`src/rtl/store_buffer.sv`:
```
`default_nettype none
// ============================================================================
//  Module   : store_buffer
//  Purpose  : Posted-write FIFO between the MEM stage and the data-memory port,
//             with an in-order req/ack drain and a word-granular load-hazard flag.
//  Revision : 1.0
// ============================================================================
module store_buffer #(
    parameter int DEPTH = 4,
    parameter int AW    = 32,
    parameter int DW    = 32
) (
    input  logic                     clk,
    input  logic                     rst_n,
    input  logic                     st_valid,
    output logic                     st_ready,
    input  logic [AW-1:0]            st_addr,
    input  logic [DW-1:0]            st_wdata,
    input  logic [3:0]               st_be,
    input  logic                     ld_valid,
    input  logic [AW-1:0]            ld_addr,
    output logic                     ld_hazard,
    output logic                     mem_req,
    output logic [AW-1:0]            mem_addr,
    output logic [DW-1:0]            mem_wdata,
    output logic [3:0]               mem_be,
    input  logic                     mem_ack,
    output logic [$clog2(DEPTH):0]   count
);
    localparam int              c_pw      = $clog2(DEPTH);
    localparam int              c_cw      = c_pw + 1;
    localparam logic [c_cw-1:0] c_full    = c_cw'(DEPTH);
    localparam logic [c_cw-1:0] c_cnt_one = c_cw'(1);
    localparam logic [c_pw-1:0] c_ptr_one = c_pw'(1);

    typedef enum logic [0:0] {
        ST_IDLE = 1'b0,
        ST_REQ  = 1'b1
    } state_t;

    // Only the word address is kept; byte offset is implied by the mask.
    logic [AW-3:0]    r_waddr [DEPTH];
    logic [DW-1:0]    r_wdata [DEPTH];
    logic [3:0]       r_be    [DEPTH];
    logic [DEPTH-1:0] r_valid;
    logic [c_pw-1:0]  r_wr_ptr;
    logic [c_pw-1:0]  r_rd_ptr;
    logic [c_cw-1:0]  r_count;
    logic [c_cw-1:0]  w_count_nxt;
    state_t           r_state;
    logic             r_mem_req;
    logic             w_push;
    logic             w_pop;
    logic             w_hit;
    logic             w_unused;

    assign st_ready = (r_count != c_full);
    // Empty-mask stores are handshaken but never occupy an entry.
    assign w_push   = st_valid && st_ready && (st_be != 4'b0000);
    assign w_pop    = (r_state == ST_REQ) && mem_ack;

    always_comb begin
        w_count_nxt = r_count;
        if (w_push) w_count_nxt = w_count_nxt + c_cnt_one;
        if (w_pop)  w_count_nxt = w_count_nxt - c_cnt_one;
    end

    always_ff @(posedge clk) begin
        if (w_push) begin
            r_waddr[r_wr_ptr] <= st_addr[AW-1:2];
            r_wdata[r_wr_ptr] <= st_wdata;
            r_be[r_wr_ptr]    <= st_be;
        end
    end

    always_ff @(posedge clk) begin
        if (!rst_n) begin
            r_wr_ptr  <= '0;
            r_rd_ptr  <= '0;
            r_count   <= '0;
            r_valid   <= '0;
            r_state   <= ST_IDLE;
            r_mem_req <= 1'b0;
        end else begin
            r_count <= w_count_nxt;
            if (w_pop) begin
                r_valid[r_rd_ptr] <= 1'b0;
                r_rd_ptr          <= r_rd_ptr + c_ptr_one;
            end
            if (w_push) begin
                r_valid[r_wr_ptr] <= 1'b1;
                r_wr_ptr          <= r_wr_ptr + c_ptr_one;
            end
            case (r_state)
                ST_IDLE: begin
                    if (r_count != '0) begin
                        r_state   <= ST_REQ;
                        r_mem_req <= 1'b1;
                    end
                end
                ST_REQ: begin
                    // Stay in REQ for back-to-back drain while anything remains.
                    if (w_pop && (w_count_nxt == '0)) begin
                        r_state   <= ST_IDLE;
                        r_mem_req <= 1'b0;
                    end
                end
                default: begin
                    r_state   <= ST_IDLE;
                    r_mem_req <= 1'b0;
                end
            endcase
        end
    end

    always_comb begin
        w_hit = 1'b0;
        for (int i = 0; i < DEPTH; i++) begin
            if (r_valid[i] && (r_waddr[i] == ld_addr[AW-1:2])) w_hit = 1'b1;
        end
    end

    assign ld_hazard = ld_valid && w_hit;
    assign mem_req   = r_mem_req;
    assign mem_addr  = {r_waddr[r_rd_ptr], 2'b00};
    assign mem_wdata = r_wdata[r_rd_ptr];
    assign mem_be    = r_be[r_rd_ptr];
    assign count     = r_count;
    assign w_unused  = ^{st_addr[1:0], ld_addr[1:0]};

endmodule
`default_nettype wire

```
`config.mk`:
```
export PLATFORM = asap7
export DESIGN_NAME = store_buffer
export DESIGN_NICKNAME = d
export VERILOG_FILES = /design/src/rtl/store_buffer.sv
export SDC_FILE = /design/constraint.sdc
export NUM_CORES = 1
export LEC_CHECK = 0
export ABC_AREA = 1
export CORE_ASPECT_RATIO = 1.75
export CORE_MARGIN = 1
export CORE_UTILIZATION = 30
export CORNER = TC
export CTS_BUF_LIST = BUFx4_ASAP7_75t_R
export CTS_CLUSTER_SIZE = 40
export DETAILED_ROUTE_END_ITERATION = 8
export DONT_BUFFER_PORTS = 1
export PLACE_DENSITY = 0.49
export SLEW_MARGIN = 15
export SYNTH_ARGS = -nofsm -noshare
export SYNTH_HDL_FRONTEND = slang
export SYNTH_SLANG_ARGS = --single-unit
```
`constraint.sdc`:
```
# times in ps, capacitances in fF
create_clock -name clk -period 542 [get_ports clk]
set_input_delay 27.1 -clock clk [delete_from_list [all_inputs] [get_ports clk]]
set_output_delay 27.1 -clock clk [all_outputs]
set_load 0.5 [all_outputs]
```
`asap7_excerpts/config.mk`:
```
# From asap7/config.mk (excerpt)
# The design's config.mk overrides what is set with ?=.
export DONT_USE_CELLS          = *x1p*_ASAP7* *xp*_ASAP7*
export DONT_USE_CELLS          += SDF* ICG*
export MIN_ROUTING_LAYER       ?= M2
export MIN_CLK_ROUTING_LAYER   ?= M4
export MAX_ROUTING_LAYER       ?= M7
```
`asap7_excerpts/tech.lef`:
```
# From asap7/lef/asap7_tech_1x_201209.lef (excerpt)
LAYER M2
  TYPE ROUTING ;
  DIRECTION HORIZONTAL ;
  WIDTH 0.018 ;
  PITCH 0.045 0.036 ;
END M2
LAYER M3
  TYPE ROUTING ;
  DIRECTION VERTICAL ;
  PITCH 0.036 ;
  WIDTH 0.018 ;
END M3
LAYER M4
  TYPE ROUTING ;
  DIRECTION HORIZONTAL ;
  PITCH 0.048 ;
  WIDTH 0.024 ;
END M4
LAYER M5
  TYPE ROUTING ;
  DIRECTION VERTICAL ;
  PITCH 0.048 ;
  WIDTH 0.024 ;
END M5
LAYER M6
  TYPE ROUTING ;
  DIRECTION HORIZONTAL ;
  PITCH 0.064 ;
  WIDTH 0.032 ;
END M6
LAYER M7
  TYPE ROUTING ;
  DIRECTION VERTICAL ;
  PITCH 0.064 ;
  WIDTH 0.032 ;
  TYPE ROUTING ;
  DIRECTION VERTICAL ;
END M7
# From asap7/lef/asap7sc7p5t_28_R_1x_220121a.lef (excerpt)
SITE asap7sc7p5t
  CLASS CORE ;
  SIZE 0.054 BY 0.270 ;
END asap7sc7p5t
```
`asap7_excerpts/setRC.tcl`:
```
# From asap7/setRC.tcl (excerpt)
# kohm/um and fF/um, for estimates until the routed wires are extracted.
set_layer_rc -layer M2 -resistance 4.62311E-02 -capacitance 1.84542E-01
set_layer_rc -layer M3 -resistance 3.63251E-02 -capacitance 1.53955E-01
set_layer_rc -layer M4 -resistance 2.03083E-02 -capacitance 1.89434E-01
set_layer_rc -layer M5 -resistance 1.93005E-02 -capacitance 1.71593E-01
set_layer_rc -layer M6 -resistance 1.18619E-02 -capacitance 1.76146E-01
set_layer_rc -layer M7 -resistance 1.25311E-02 -capacitance 1.47030E-01
set_wire_rc -signal -resistance 3.23151E-02 -capacitance 1.73323E-01
set_wire_rc -clock -resistance 5.13971E-02 -capacitance 1.44549E-01
```
`asap7_excerpts/cells.lib`:
```
/* An excerpt, not the whole library; the values are those that the flow read. Cells: for some kinds
   of gate, the type with the most instances after synthesis of run 1. Some cells of the worst setup
   path after synthesis of run 1 are included. Delay tables are given for some arcs of that path,
   cut to the rows and columns near its slews and loads. Units and nominal conditions, the same in
   each file, are given once. Other cells, attributes and tables are omitted. */
/* asap7/lib/NLDM/asap7sc7p5t_AO_RVT_TT_nldm_211120.lib.gz */
library (asap7sc7p5t_AO_RVT_TT_nldm_211120) {
  delay_model : table_lookup;
  capacitive_load_unit (1,ff);
  leakage_power_unit : "1pW";
  time_unit : "1ps";
  voltage_unit : "1V";
  nom_temperature : 25;
  nom_voltage : 0.7;
  operating_conditions (PVT_0P7V_25C) {
    process : 1;
    temperature : 25;
    voltage : 0.7;
  }
  cell (AO21x1_ASAP7_75t_R) {
    area : 0.08748;
    leakage_power () {
      value : 121.333;
    }
    pin (Y) {
      direction : output;
      function : "(A1 * A2) + (B)";
    }
    pin (A1) {
      direction : input;
      capacitance : 0.556025;
    }
    pin (A2) {
      direction : input;
      capacitance : 0.57002;
    }
    pin (B) {
      direction : input;
      capacitance : 0.570737;
    }
  }
}
/* asap7/lib/NLDM/asap7sc7p5t_INVBUF_RVT_TT_nldm_220122.lib.gz */
library (asap7sc7p5t_INVBUF_RVT_TT_nldm_211120) {
  lu_table_template (delay_template_7x7_x1) {
    variable_1 : input_net_transition;
    variable_2 : total_output_net_capacitance;
  }
  cell (BUFx3_ASAP7_75t_R) {
    area : 0.08748;
    pin (Y) {
      direction : output;
      function : "A";
      timing () {
        related_pin : "A";
        timing_sense : positive_unate;
        timing_type : combinational;
        cell_fall (delay_template_7x7_x1) {
          index_1 ("5, 10");
          index_2 ("1.44, 2.88, 5.76, 11.52");
          values ( \
            "16.6395, 18.8667, 22.6254, 29.2754", \
            "18.3329, 20.5664, 24.3236, 30.9962" \
          );
        }
      }
    }
    pin (A) {
      direction : input;
      capacitance : 0.62959;
    }
  }
}
/* asap7/lib/NLDM/asap7sc7p5t_OA_RVT_TT_nldm_211120.lib.gz */
library (asap7sc7p5t_OA_RVT_TT_nldm_211120) {
  lu_table_template (delay_template_7x7_x1) {
    variable_1 : input_net_transition;
    variable_2 : total_output_net_capacitance;
  }
  cell (OA21x2_ASAP7_75t_R) {
    area : 0.10206;
    pin (Y) {
      direction : output;
      function : "(A1 * B) + (A2 * B)";
      timing () {
        related_pin : "A1";
        timing_sense : positive_unate;
        timing_type : combinational;
        cell_rise (delay_template_7x7_x1) {
          index_1 ("10, 20, 40");
          index_2 ("1.44, 2.88");
          values ( \
            "22.5516, 26.2269", \
            "25.8528, 29.4723", \
            "31.4207, 35.1185" \
          );
        }
      }
    }
    pin (A1) {
      direction : input;
      capacitance : 0.554684;
    }
    pin (A2) {
      direction : input;
      capacitance : 0.584891;
    }
    pin (B) {
      direction : input;
      capacitance : 0.572654;
    }
  }
}
/* asap7/lib/NLDM/asap7sc7p5t_SEQ_RVT_TT_nldm_220123.lib */
library (asap7sc7p5t_SEQ_RVT_TT_nldm_220123) {
  lu_table_template (delay_template_7x7) {
    variable_1 : input_net_transition;
    variable_2 : total_output_net_capacitance;
  }
  cell (DFFHQNx1_ASAP7_75t_R) {
    area : 0.2916;
    leakage_power () {
      value : 229.737;
    }
    pin (QN) {
      direction : output;
      function : "IQN";
      timing () {
        related_pin : "CLK";
        timing_sense : non_unate;
        timing_type : rising_edge;
        cell_fall (delay_template_7x7) {
          index_1 ("5, 10");
          index_2 ("2.88, 5.76, 11.52");
          values ( \
            "58.9449, 71.3712, 92.0028", \
            "60.6831, 73.1098, 93.7363" \
          );
        }
      }
    }
    pin (CLK) {
      direction : input;
      capacitance : 0.474736;
    }
    pin (D) {
      direction : input;
      capacitance : 0.558822;
    }
    ff (IQN,IQNN) {
      clocked_on : "CLK";
      next_state : "!D";
    }
  }
}
/* asap7/lib/NLDM/asap7sc7p5t_SIMPLE_RVT_TT_nldm_211120.lib.gz */
library (asap7sc7p5t_SIMPLE_RVT_TT_nldm_211120) {
  lu_table_template (delay_template_7x7_x1) {
    variable_1 : input_net_transition;
    variable_2 : total_output_net_capacitance;
  }
  cell (AND2x4_ASAP7_75t_R) {
    area : 0.1458;
    pin (Y) {
      direction : output;
      function : "(A * B)";
      timing () {
        related_pin : "A";
        timing_sense : positive_unate;
        timing_type : combinational;
        cell_fall (delay_template_7x7_x1) {
          index_1 ("20, 40");
          index_2 ("2.88, 5.76, 11.52");
          values ( \
            "24.7494, 27.8549, 33.1097", \
            "31.4456, 34.5488, 39.899" \
          );
        }
      }
    }
    pin (A) {
      direction : input;
      capacitance : 1.02282;
    }
    pin (B) {
      direction : input;
      capacitance : 0.986417;
    }
  }
  cell (NAND2x1_ASAP7_75t_R) {
    area : 0.08748;
    leakage_power () {
      value : 91.2355;
    }
    pin (Y) {
      direction : output;
      function : "(!A) + (!B)";
    }
    pin (A) {
      direction : input;
      capacitance : 0.990183;
    }
    pin (B) {
      direction : input;
      capacitance : 0.990331;
    }
  }
  cell (NAND2x2_ASAP7_75t_R) {
    area : 0.1458;
    pin (Y) {
      direction : output;
      function : "(!A) + (!B)";
      timing () {
        related_pin : "B";
        timing_sense : negative_unate;
        timing_type : combinational;
        cell_rise (delay_template_7x7_x1) {
          index_1 ("5, 10, 20");
          index_2 ("1.44, 2.88");
          values ( \
            "8.55846, 11.6375", \
            "10.295, 13.3457", \
            "13.4508, 16.9193" \
          );
        }
      }
    }
    pin (A) {
      direction : input;
      capacitance : 1.92205;
    }
    pin (B) {
      direction : input;
      capacitance : 2.03952;
    }
  }
  cell (NOR2x1_ASAP7_75t_R) {
    area : 0.08748;
    leakage_power () {
      value : 82.0628;
    }
    pin (Y) {
      direction : output;
      function : "(!A * !B)";
    }
    pin (A) {
      direction : input;
      capacitance : 1.00136;
    }
    pin (B) {
      direction : input;
      capacitance : 1.01718;
    }
  }
  cell (NOR2x2_ASAP7_75t_R) {
    area : 0.1458;
    pin (Y) {
      direction : output;
      function : "(!A * !B)";
      timing () {
        related_pin : "B";
        timing_sense : negative_unate;
        timing_type : combinational;
        cell_rise (delay_template_7x7_x1) {
          index_1 ("5, 10, 20");
          index_2 ("2.88, 5.76");
          values ( \
            "11.2507, 17.0118", \
            "12.8734, 18.6496", \
            "16.01, 21.7877" \
          );
        }
      }
    }
    pin (A) {
      direction : input;
      capacitance : 1.93079;
    }
    pin (B) {
      direction : input;
      capacitance : 2.05083;
    }
  }
}
```
-- Use of the excerpt's cells after synthesis of run 1
- instances and area (cell ; count ; area of all instances (sq um)):
    AO21x1 ; 530 ; 46.364
    NOR2x1 ; 351 ; 30.705
    DFFHQNx1 ; 279 ; 81.356
    NAND2x1 ; 188 ; 16.446
    BUFx3 ; 24 ; 2.100
    OA21x2 ; 8 ; 0.816
    NAND2x2 ; 2 ; 0.292
    NOR2x2 ; 2 ; 0.292
    AND2x4 ; 1 ; 0.146
    types not in the excerpt (19) ; 284 ; 28.635
    all cells ; 1669 ; 207.153

-- Cell delays on the worst setup path before layout of run 1
Ideal clock, no wire load.
- kind: reg-to-reg
- launch clock arrival: 0.0 ps
- arcs (cell ; timing arc ; edges ; input transition (ps) ; load capacitance (fF) ; cell delay (ps) ; arrival at the output (ps)):
    DFFHQNx1 ; CLK to QN ; rise to fall ; 0.0 ; 3.56 ; 60.1 ; 60.1
    AND2x4 ; A to Y ; fall to fall ; 39.2 ; 3.18 ; 31.5 ; 91.6
    NAND2x2 ; B to Y ; fall to rise ; 11.1 ; 2.42 ; 12.7 ; 104.4
    NAND2x2 ; A to Y ; rise to fall ; 19.2 ; 3.05 ; 13.1 ; 117.5
    OR2x2 ; B to Y ; fall to fall ; 21.6 ; 0.63 ; 25.9 ; 143.4
    BUFx3 ; A to Y ; fall to fall ; 8.9 ; 5.67 ; 23.8 ; 167.2
    NOR2x2 ; B to Y ; fall to rise ; 17.3 ; 5.32 ; 20.0 ; 187.3
    BUFx4f ; A to Y ; rise to rise ; 31.7 ; 7.45 ; 29.6 ; 216.8
    BUFx3 ; A to Y ; rise to rise ; 20.8 ; 5.68 ; 27.1 ; 243.9
    OA21x2 ; A1 to Y ; rise to rise ; 20.9 ; 0.56 ; 23.9 ; 267.8
- arrival: 267.8 ps
- data required time: 524.1 ps
- path slack: 256.3 ps

==> results of run 1 <==
## sequential cells by signal (all words and copies together), names as in the netlist, 2 cells and up, named ones only
signal / cells
r_wdata: 128
r_valid: 4
count: 3
r_rd_ptr: 2
r_be: 16
r_wr_ptr: 2
r_waddr: 120
## logic make-up after synthesis
group | Yosys count | synth area share [%]
other | 1 | 0.0211
buffers and inverters | 164 | 5.76
XOR/XNOR | 43 | 3.33
AND/OR/NAND/NOR | 563 | 24.1
flip-flops | 279 | 39.3
AO/OA/AOI/OAI | 619 | 27.6
## worst paths after layout
kind	startpoint	to
worst min register to register	mem_req$_SDFFE_PN0P_	mem_req$_SDFFE_PN0P_
worst min-delay path	st_valid	count[1]$_SDFF_PN0_
worst max-delay path	flip-flop	mem_addr[23]
worst max register to register	count[0]$_SDFF_PN0_	r_wdata[2][3]$_DFFE_PP_
## power groups by stage
stage                     Clock [µW]  Sequential (µW)  Combinational [µW]
after floorplan                    0             1290                 781
after global placement             0             1340                 846
after detailed placement           0             1340                 852
after CTS                        473             1320                1000
after global routing             497             1330                1080
final                            464             1320                1030
## worst register-to-register path: cells and delay by family (launching register included)
kind            cells  stage delay, ps
flops               1              67
compound gates      1              28
buf+inv             3              89
simple gates        5             215
## layer usage
metal,global-route usage (%),part of all wire [%],vias up
M7,0,0,-
M2,15.3,32,8438
M4,3.36,8.0,142
M6,0,0,0
M1,-,-,6343
M5,2.45,3.7,0
M3,21.2,56,653
## cell usage after synthesis (3+ instances only)
| master | n |
|---|---|
| BUFx6f | 5 |
| AOI21x1 | 11 |
| AO21x1 | 530 |
| INVx1 | 33 |
| BUFx2 | 99 |
| AND3x1 | 10 |
| XNOR2x2 | 30 |
| OAI21x1 | 55 |
| BUFx3 | 24 |
| XOR2x2 | 13 |
| NAND2x1 | 188 |
| NAND3x1 | 3 |
| NOR2x1 | 351 |
| DFFHQNx1 | 279 |
| OAI22x1 | 14 |
| OA21x2 | 8 |
## metrics by stage
stage	area (µm²)	setup slack (ps)	util (%)	hold WS [ps]	instances
3_3_place_gp	207	188	30.2	32.8	1814
4_1_cts	243	128	35.4	-78.2	2276
3_5_place_dp	207	184	30.2	32.8	1814
5_1_grt	250	103	36.4	0.844	2369
2_1_floorplan	207	256	-	35.3	1670
6_report	250	123	36.4	8.66	2369
## final cells by class
| class | instances | area, µm² | area share [%] |
|---|---|---|---|
| inverter | 34 | 1.56 | 0.625 |
| clock buffer | 72 | 7.35 | 2.94 |
| multi-input combinational | 1225 | 114 | 45.6 |
| tie | 2 | 0.0875 | 0.0351 |
| clock inverter | 9 | 0.539 | 0.216 |
| sequential | 279 | 81.4 | 32.6 |
| timing repair buffer | 492 | 37.4 | 15.0 |
| tap | 256 | 7.46 | 2.99 |
==> results.py, run 1 <==
metrics = {
    "yosys": {
        "asyncSetResetFlopFracSynth_pct": 0,
        "ys_ff_latch": 279,
        "syn_inst": 1669,
        "yosysSeqAreaShare_pct": 39.3,
        "netlist_area_um2": 207,
        "yosysWarnings": 1,
        "synth_cell_types": 28,
        "yosysTopAreaCell": "DFFHQNx1",
        "syn-mean-instance-area_um2": 0.124,
        "synth_top_area_share_pct": 39.3,
        "synthTopCellsByArea": "DFFHQNx1 (39%), AO21x1 (22%), NOR2x1 (15%)",
        "synth_flop_cell": "DFFHQNx1",
    },
    "grt": {
        "grt_pass1_wl_um": 8660,
        "grt_pass1_vias": 15000,
        "grt.overflow.total": 0,
        "grt_usage_pct": 8.81,
        "grt_max_degree": 133,
    },
    "timing": {
        "worst_slew_pin_slew_ps": 234,
        "rsz0062_at_grt": "false",
        "worst_clock_skew_ps": 6.30,
        "fin_crit_sh_pct": 77.2,
        "fmax_mhz": 2390,
        "hold_viol": 0,
        "max_slew_margin_pct": 26.7,
        "slew_violations": 0,
        "setup_viol": 0,
        "post-route-min-period_ps": 419,
        "tns_ps": 0,
    },
    "drt": {
        "wl_m3_um": 3330,
        "vias": 15600,
        "first_pass_iters": 4,
        "wl_m2_um": 1910,
        "drt-initial-drc-count": 273,
        "wl_per_cell_um": 2.50,
        "drc": 0,
        "wirelength_um": 5930,
        "dr_wl_m4_um": 472,
        "vias_per_cell": 6.57,
        "antenna_left": 0,
    },
    "final_layout": {
        "final_common_cell": "AO21x1",
        "layout_common_cells": "AO21x1 (530), BUFx2 (474), NOR2x1 (351)",
        "layout.nets": 2186,
        "diodes": 0,
        "fillerInstances": 3444,
        "areaGrowthSynthToFinish_pct": 20.5,
        "drive_gt1_share_pct": 30.2,
    },
    "setup_path": {
        "worstPathRequired_ps": 515,
        "critical_path.max_stage_delay_ps": 63,
        "cp_num_buf_inv": 2,
        "cp_top_family": "buffers and inverters",
        "arrival_ps": 392,
        "crit_type": "flip-flop to output port",
        "reg2regPathDepth": 9,
        "cp-end-kind": "output port",
        "crit_cells": 5,
        "critPathMostFrequentCell": "AO21x1",
        "cp_max_fo": 39,
        "slowest_stage": "DFFHQNx2",
        "cp-start-kind": "flip-flop",
        "worstPathCellList": "INVx2, BUFx6f, AO21x1, AO21x1, NAND2x1",
        "ff2ff_setup_slack_ps": 138,
    },
    "clocking": {
        "clkTransAtPathRegs_ps": 18,
        "cts_max_level": 2,
        "cts_tree": "done",
        "cts_buffer_depth": 3,
        "cts_hold_buf": 381,
        "clkLatencyLatePin_ps": 99,
        "cts_resized": 0,
        "cts_buffers": 47,
        "cts_sinks": 279,
        "root_buffer": "BUFx4",
        "postCtsSetupBuffers": 0,
    },
    "pwr": {
        "swShare_pct": 32.9,
        "leakagePower_uw": 0.196,
        "p_switching_uw": 925,
        "p_seq_share_pct": 46.9,
        "p_int_uw": 1880,
        "pwr-share-comb_pct": 36.6,
        "p_per_area_nw_per_um2": 11300,
        "power_uw": 2810,
        "vdd_drop_max_uv": 2530,
        "pwr-share-clk_pct": 16.5,
    },
    "hold_path": {
        "worstHoldPathCells": 7,
        "hp-class": "primary input to flip-flop",
    },
    "floorplan": {
        "chipWidth_um": 21.9,
        "fp.coreArea_um2": 685,
        "io_pins": 179,
        "die_area_um2": 804,
        "fp.dieH_um": 36.8,
        "start_util_pct": 30.2,
        "rows": 128,
    },
    "status": {
        "status": "complete, no violations",
    },
    "placement": {
        "place_congestion": 0.590,
        "dp_hpwl_um": 4000,
        "port_buffers": 0,
    },
    "run": {
        "drv_cap": 0,
    },
}
Note: power is estimated with default switching activity, not from simulation.
==> run 2, diff against run 1 <==
--- a/config.mk
+++ b/config.mk
@@ -14,7 +14,7 @@
 export CTS_CLUSTER_SIZE = 40
 export DETAILED_ROUTE_END_ITERATION = 8
 export DONT_BUFFER_PORTS = 1
-export PLACE_DENSITY = 0.49
+export PLACE_DENSITY = 0.51
 export SLEW_MARGIN = 15
 export SYNTH_ARGS = -nofsm -noshare
 export SYNTH_HDL_FRONTEND = slang
==> constraint.sdc (replaced) <==
# times in ps, capacitances in fF
create_clock -name clk -period 380 [get_ports clk]
set_input_delay 19 -clock clk [delete_from_list [all_inputs] [get_ports clk]]
set_output_delay 19 -clock clk [all_outputs]
set_load 0.5 [all_outputs]
==> run 2 against run 1 <==
Compared with the run above:
- cell count fell by 0.25%
- via count rose by 1.1%
- clock power rose by 33%
- critical path depth did not move
- utilization rose by 0.20 points
- clock skew fell by 0.49 ps
- critical path type unchanged
- critical endpoint is now mem_addr[20]
==> results.py, run 2 (same netlist as run 1, synthesis figures left out) <==
metrics = {
    "grt": {
        "grt_pass1_vias": 14900,
        "grt_pass1_wl_um": 8550,
        "grt_max_degree": 133,
        "grt.overflow.total": 0,
        "grt_usage_pct": 8.66,
    },
    "setup_path": {
        "cp-start-kind": "flip-flop",
        "cp_num_buf_inv": 2,
        "crit_type": "flip-flop to output port",
        "slowest_stage": "DFFHQNx2",
        "arrival_ps": 342,
        "worstPathRequired_ps": 361,
        "critical_path.max_stage_delay_ps": 61,
        "critPathMostFrequentCell": "AO21x1",
        "cp-end-kind": "output port",
        "worstPathCellList": "INVx2, BUFx6f, AO21x1, AO21x1, NAND2x1",
        "cp_top_family": "buffers and inverters",
        "cp_max_fo": 31,
    },
    "clocking": {
        "cts_sinks": 279,
        "cts_buffer_depth": 3,
        "cts_buffers": 49,
        "root_buffer": "BUFx4",
        "cts_tree": "done",
        "clkLatencyLatePin_ps": 100,
        "cts_max_level": 2,
        "clkTransAtPathRegs_ps": 18,
    },
    "pwr": {
        "p_per_area_nw_per_um2": 15700,
        "leakagePower_uw": 0.201,
        "p_seq_share_pct": 47.8,
        "swShare_pct": 33.3,
        "p_switching_uw": 1310,
        "p_int_uw": 2630,
        "pwr-share-comb_pct": 36.6,
        "pwr-share-clk_pct": 15.7,
        "vdd_drop_max_uv": 3680,
    },
    "placement": {
        "port_buffers": 0,
        "place_congestion": 0.599,
        "dp_hpwl_um": 4000,
        "post-place-ws_ps": 66.8,
    },
    "floorplan": {
        "fp.coreArea_um2": 685,
        "fp.dieH_um": 36.8,
        "io_pins": 179,
        "chipWidth_um": 21.9,
        "start_util_pct": 30.2,
        "rows": 128,
        "die_area_um2": 804,
    },
    "timing": {
        "hold_viol": 0,
        "worst_clock_skew_ps": 5.81,
        "worst_slew_pin_slew_ps": 179,
        "fmax_mhz": 2770,
        "fin_crit_sh_pct": 95.1,
        "finalWorstSetupSlack_ps": 18.6,
        "setup_viol": 0,
        "rsz0062_at_grt": "true",
        "post-route-min-period_ps": 361,
        "max_slew_margin_pct": 44.0,
        "slew_violations": 0,
    },
    "final_layout": {
        "largest_register": "r_wdata",
        "areaGrowthSynthToFinish_pct": 21.1,
        "drive_gt1_share_pct": 30.0,
        "layout.nets": 2189,
        "fillerInstances": 3331,
        "largest_reg_flops": 128,
        "largestRegisters": "r_wdata x128, r_waddr x120, r_be x16",
        "final_common_cell": "AO21x1",
        "diodes": 0,
        "layout_common_cells": "AO21x1 (530), BUFx2 (463), NOR2x1 (351)",
        "final_core_util_pct": 36.6,
    },
    "drt": {
        "drt-initial-drc-count": 238,
        "drc": 0,
        "vias": 15700,
        "vias_per_cell": 6.66,
        "wirelength_um": 5950,
        "first_pass_iters": 4,
        "wl_per_cell_um": 2.52,
        "antenna_left": 0,
    },
    "run": {
        "drv_cap": 0,
    },
    "status": {
        "status": "complete, no violations",
    },
    "hold_path": {
        "hp-class": "primary input to flip-flop",
    },
}
[run 2: changes by cell type in the layout (fill, tap and decap cells not counted), sizes merged]
cell and delta:
CKINVDC +1, BUF -9, INV +2
[run 2: layout make-up]
cell class                      count  area (µm²)  share of cell area, %
Tap cell                          256        7.46                   2.97
Multi-Input combinational cell   1225         114                   45.4
Timing Repair Buffer              493        39.3                   15.7
Tie cell                            2      0.0875                 0.0349
Inverter                           34        1.79                  0.715
Sequential cell                   279        81.4                   32.4
Clock buffer                       62        6.33                   2.52
Clock inverter                     12       0.700                  0.279
[run 2: power by group through the flow]
stage | registers [µW] | clock network, µW | logic (µW)
floorplan | 1840 | 0 | 1110
global placement | 1910 | 0 | 1210
detailed placement | 1910 | 0 | 1220
CTS | 1880 | 629 | 1400
global route | 1910 | 663 | 1510
finish | 1880 | 617 | 1440
[run 2: worst paths after layout]
path                                           start                      end  slack, ps  cells after the start
worst max-delay path                       flip-flop             mem_addr[20]         19                      5
worst min-delay path                        st_valid      count[1]$_SDFF_PN0_         11                      8
worst min register to register  mem_req$_SDFFE_PN0P_     mem_req$_SDFFE_PN0P_         68                      3
worst max register to register   count[0]$_SDFF_PN0_  r_wdata[1][6]$_DFFE_PP_         19                     10
[run 2: worst reg2reg max path, delay by kind of cell (launching register included)]
kind,cells,stage delay [ps]
simple gates,6,177
compound gates,1,25
buf+inv,3,85
flops,1,67
[run 2: metrics by stage]
stage | hold WS [ps] | cell area [µm²] | total power [µW] | setup TNS, ps | instances
floorplan | 27.2 | 207 | 2950 | 0 | 1670
CTS | -86.1 | 244 | 3920 | 0 | 2279
finish | 11.2 | 251 | 3940 | 0 | 2363
global route | -0.133 | 251 | 4080 | -1.84 | 2363
detailed placement | 25.3 | 209 | 3130 | 0 | 1823
global placement | 25.3 | 209 | 3120 | 0 | 1823
[run 2: layer usage]
layer / up-vias / wire (µm) / share of wire, % / global-route usage, %
M1: 6340 / - / - / -
M2: 8591 / 1950 / 33 / 15.0
M3: 679 / 3330 / 56 / 20.8
M4: 136 / 465 / 7.8 / 3.28
M5: 0 / 211 / 3.5 / 2.48
M6: 0 / 0 / 0 / 0
M7: - / 0 / 0 / 0
[run 2: repair_timing]
item | in CTS | in global routing
pin swaps | 0 | 2
cloned | 0 | 2
resized for setup | 3 | 8
hold endpoints to repair | 279 | 68
setup buffers | 0 | 1
hold buffers | 382 | 81
endpoints found under the setup margin | 35 | 45
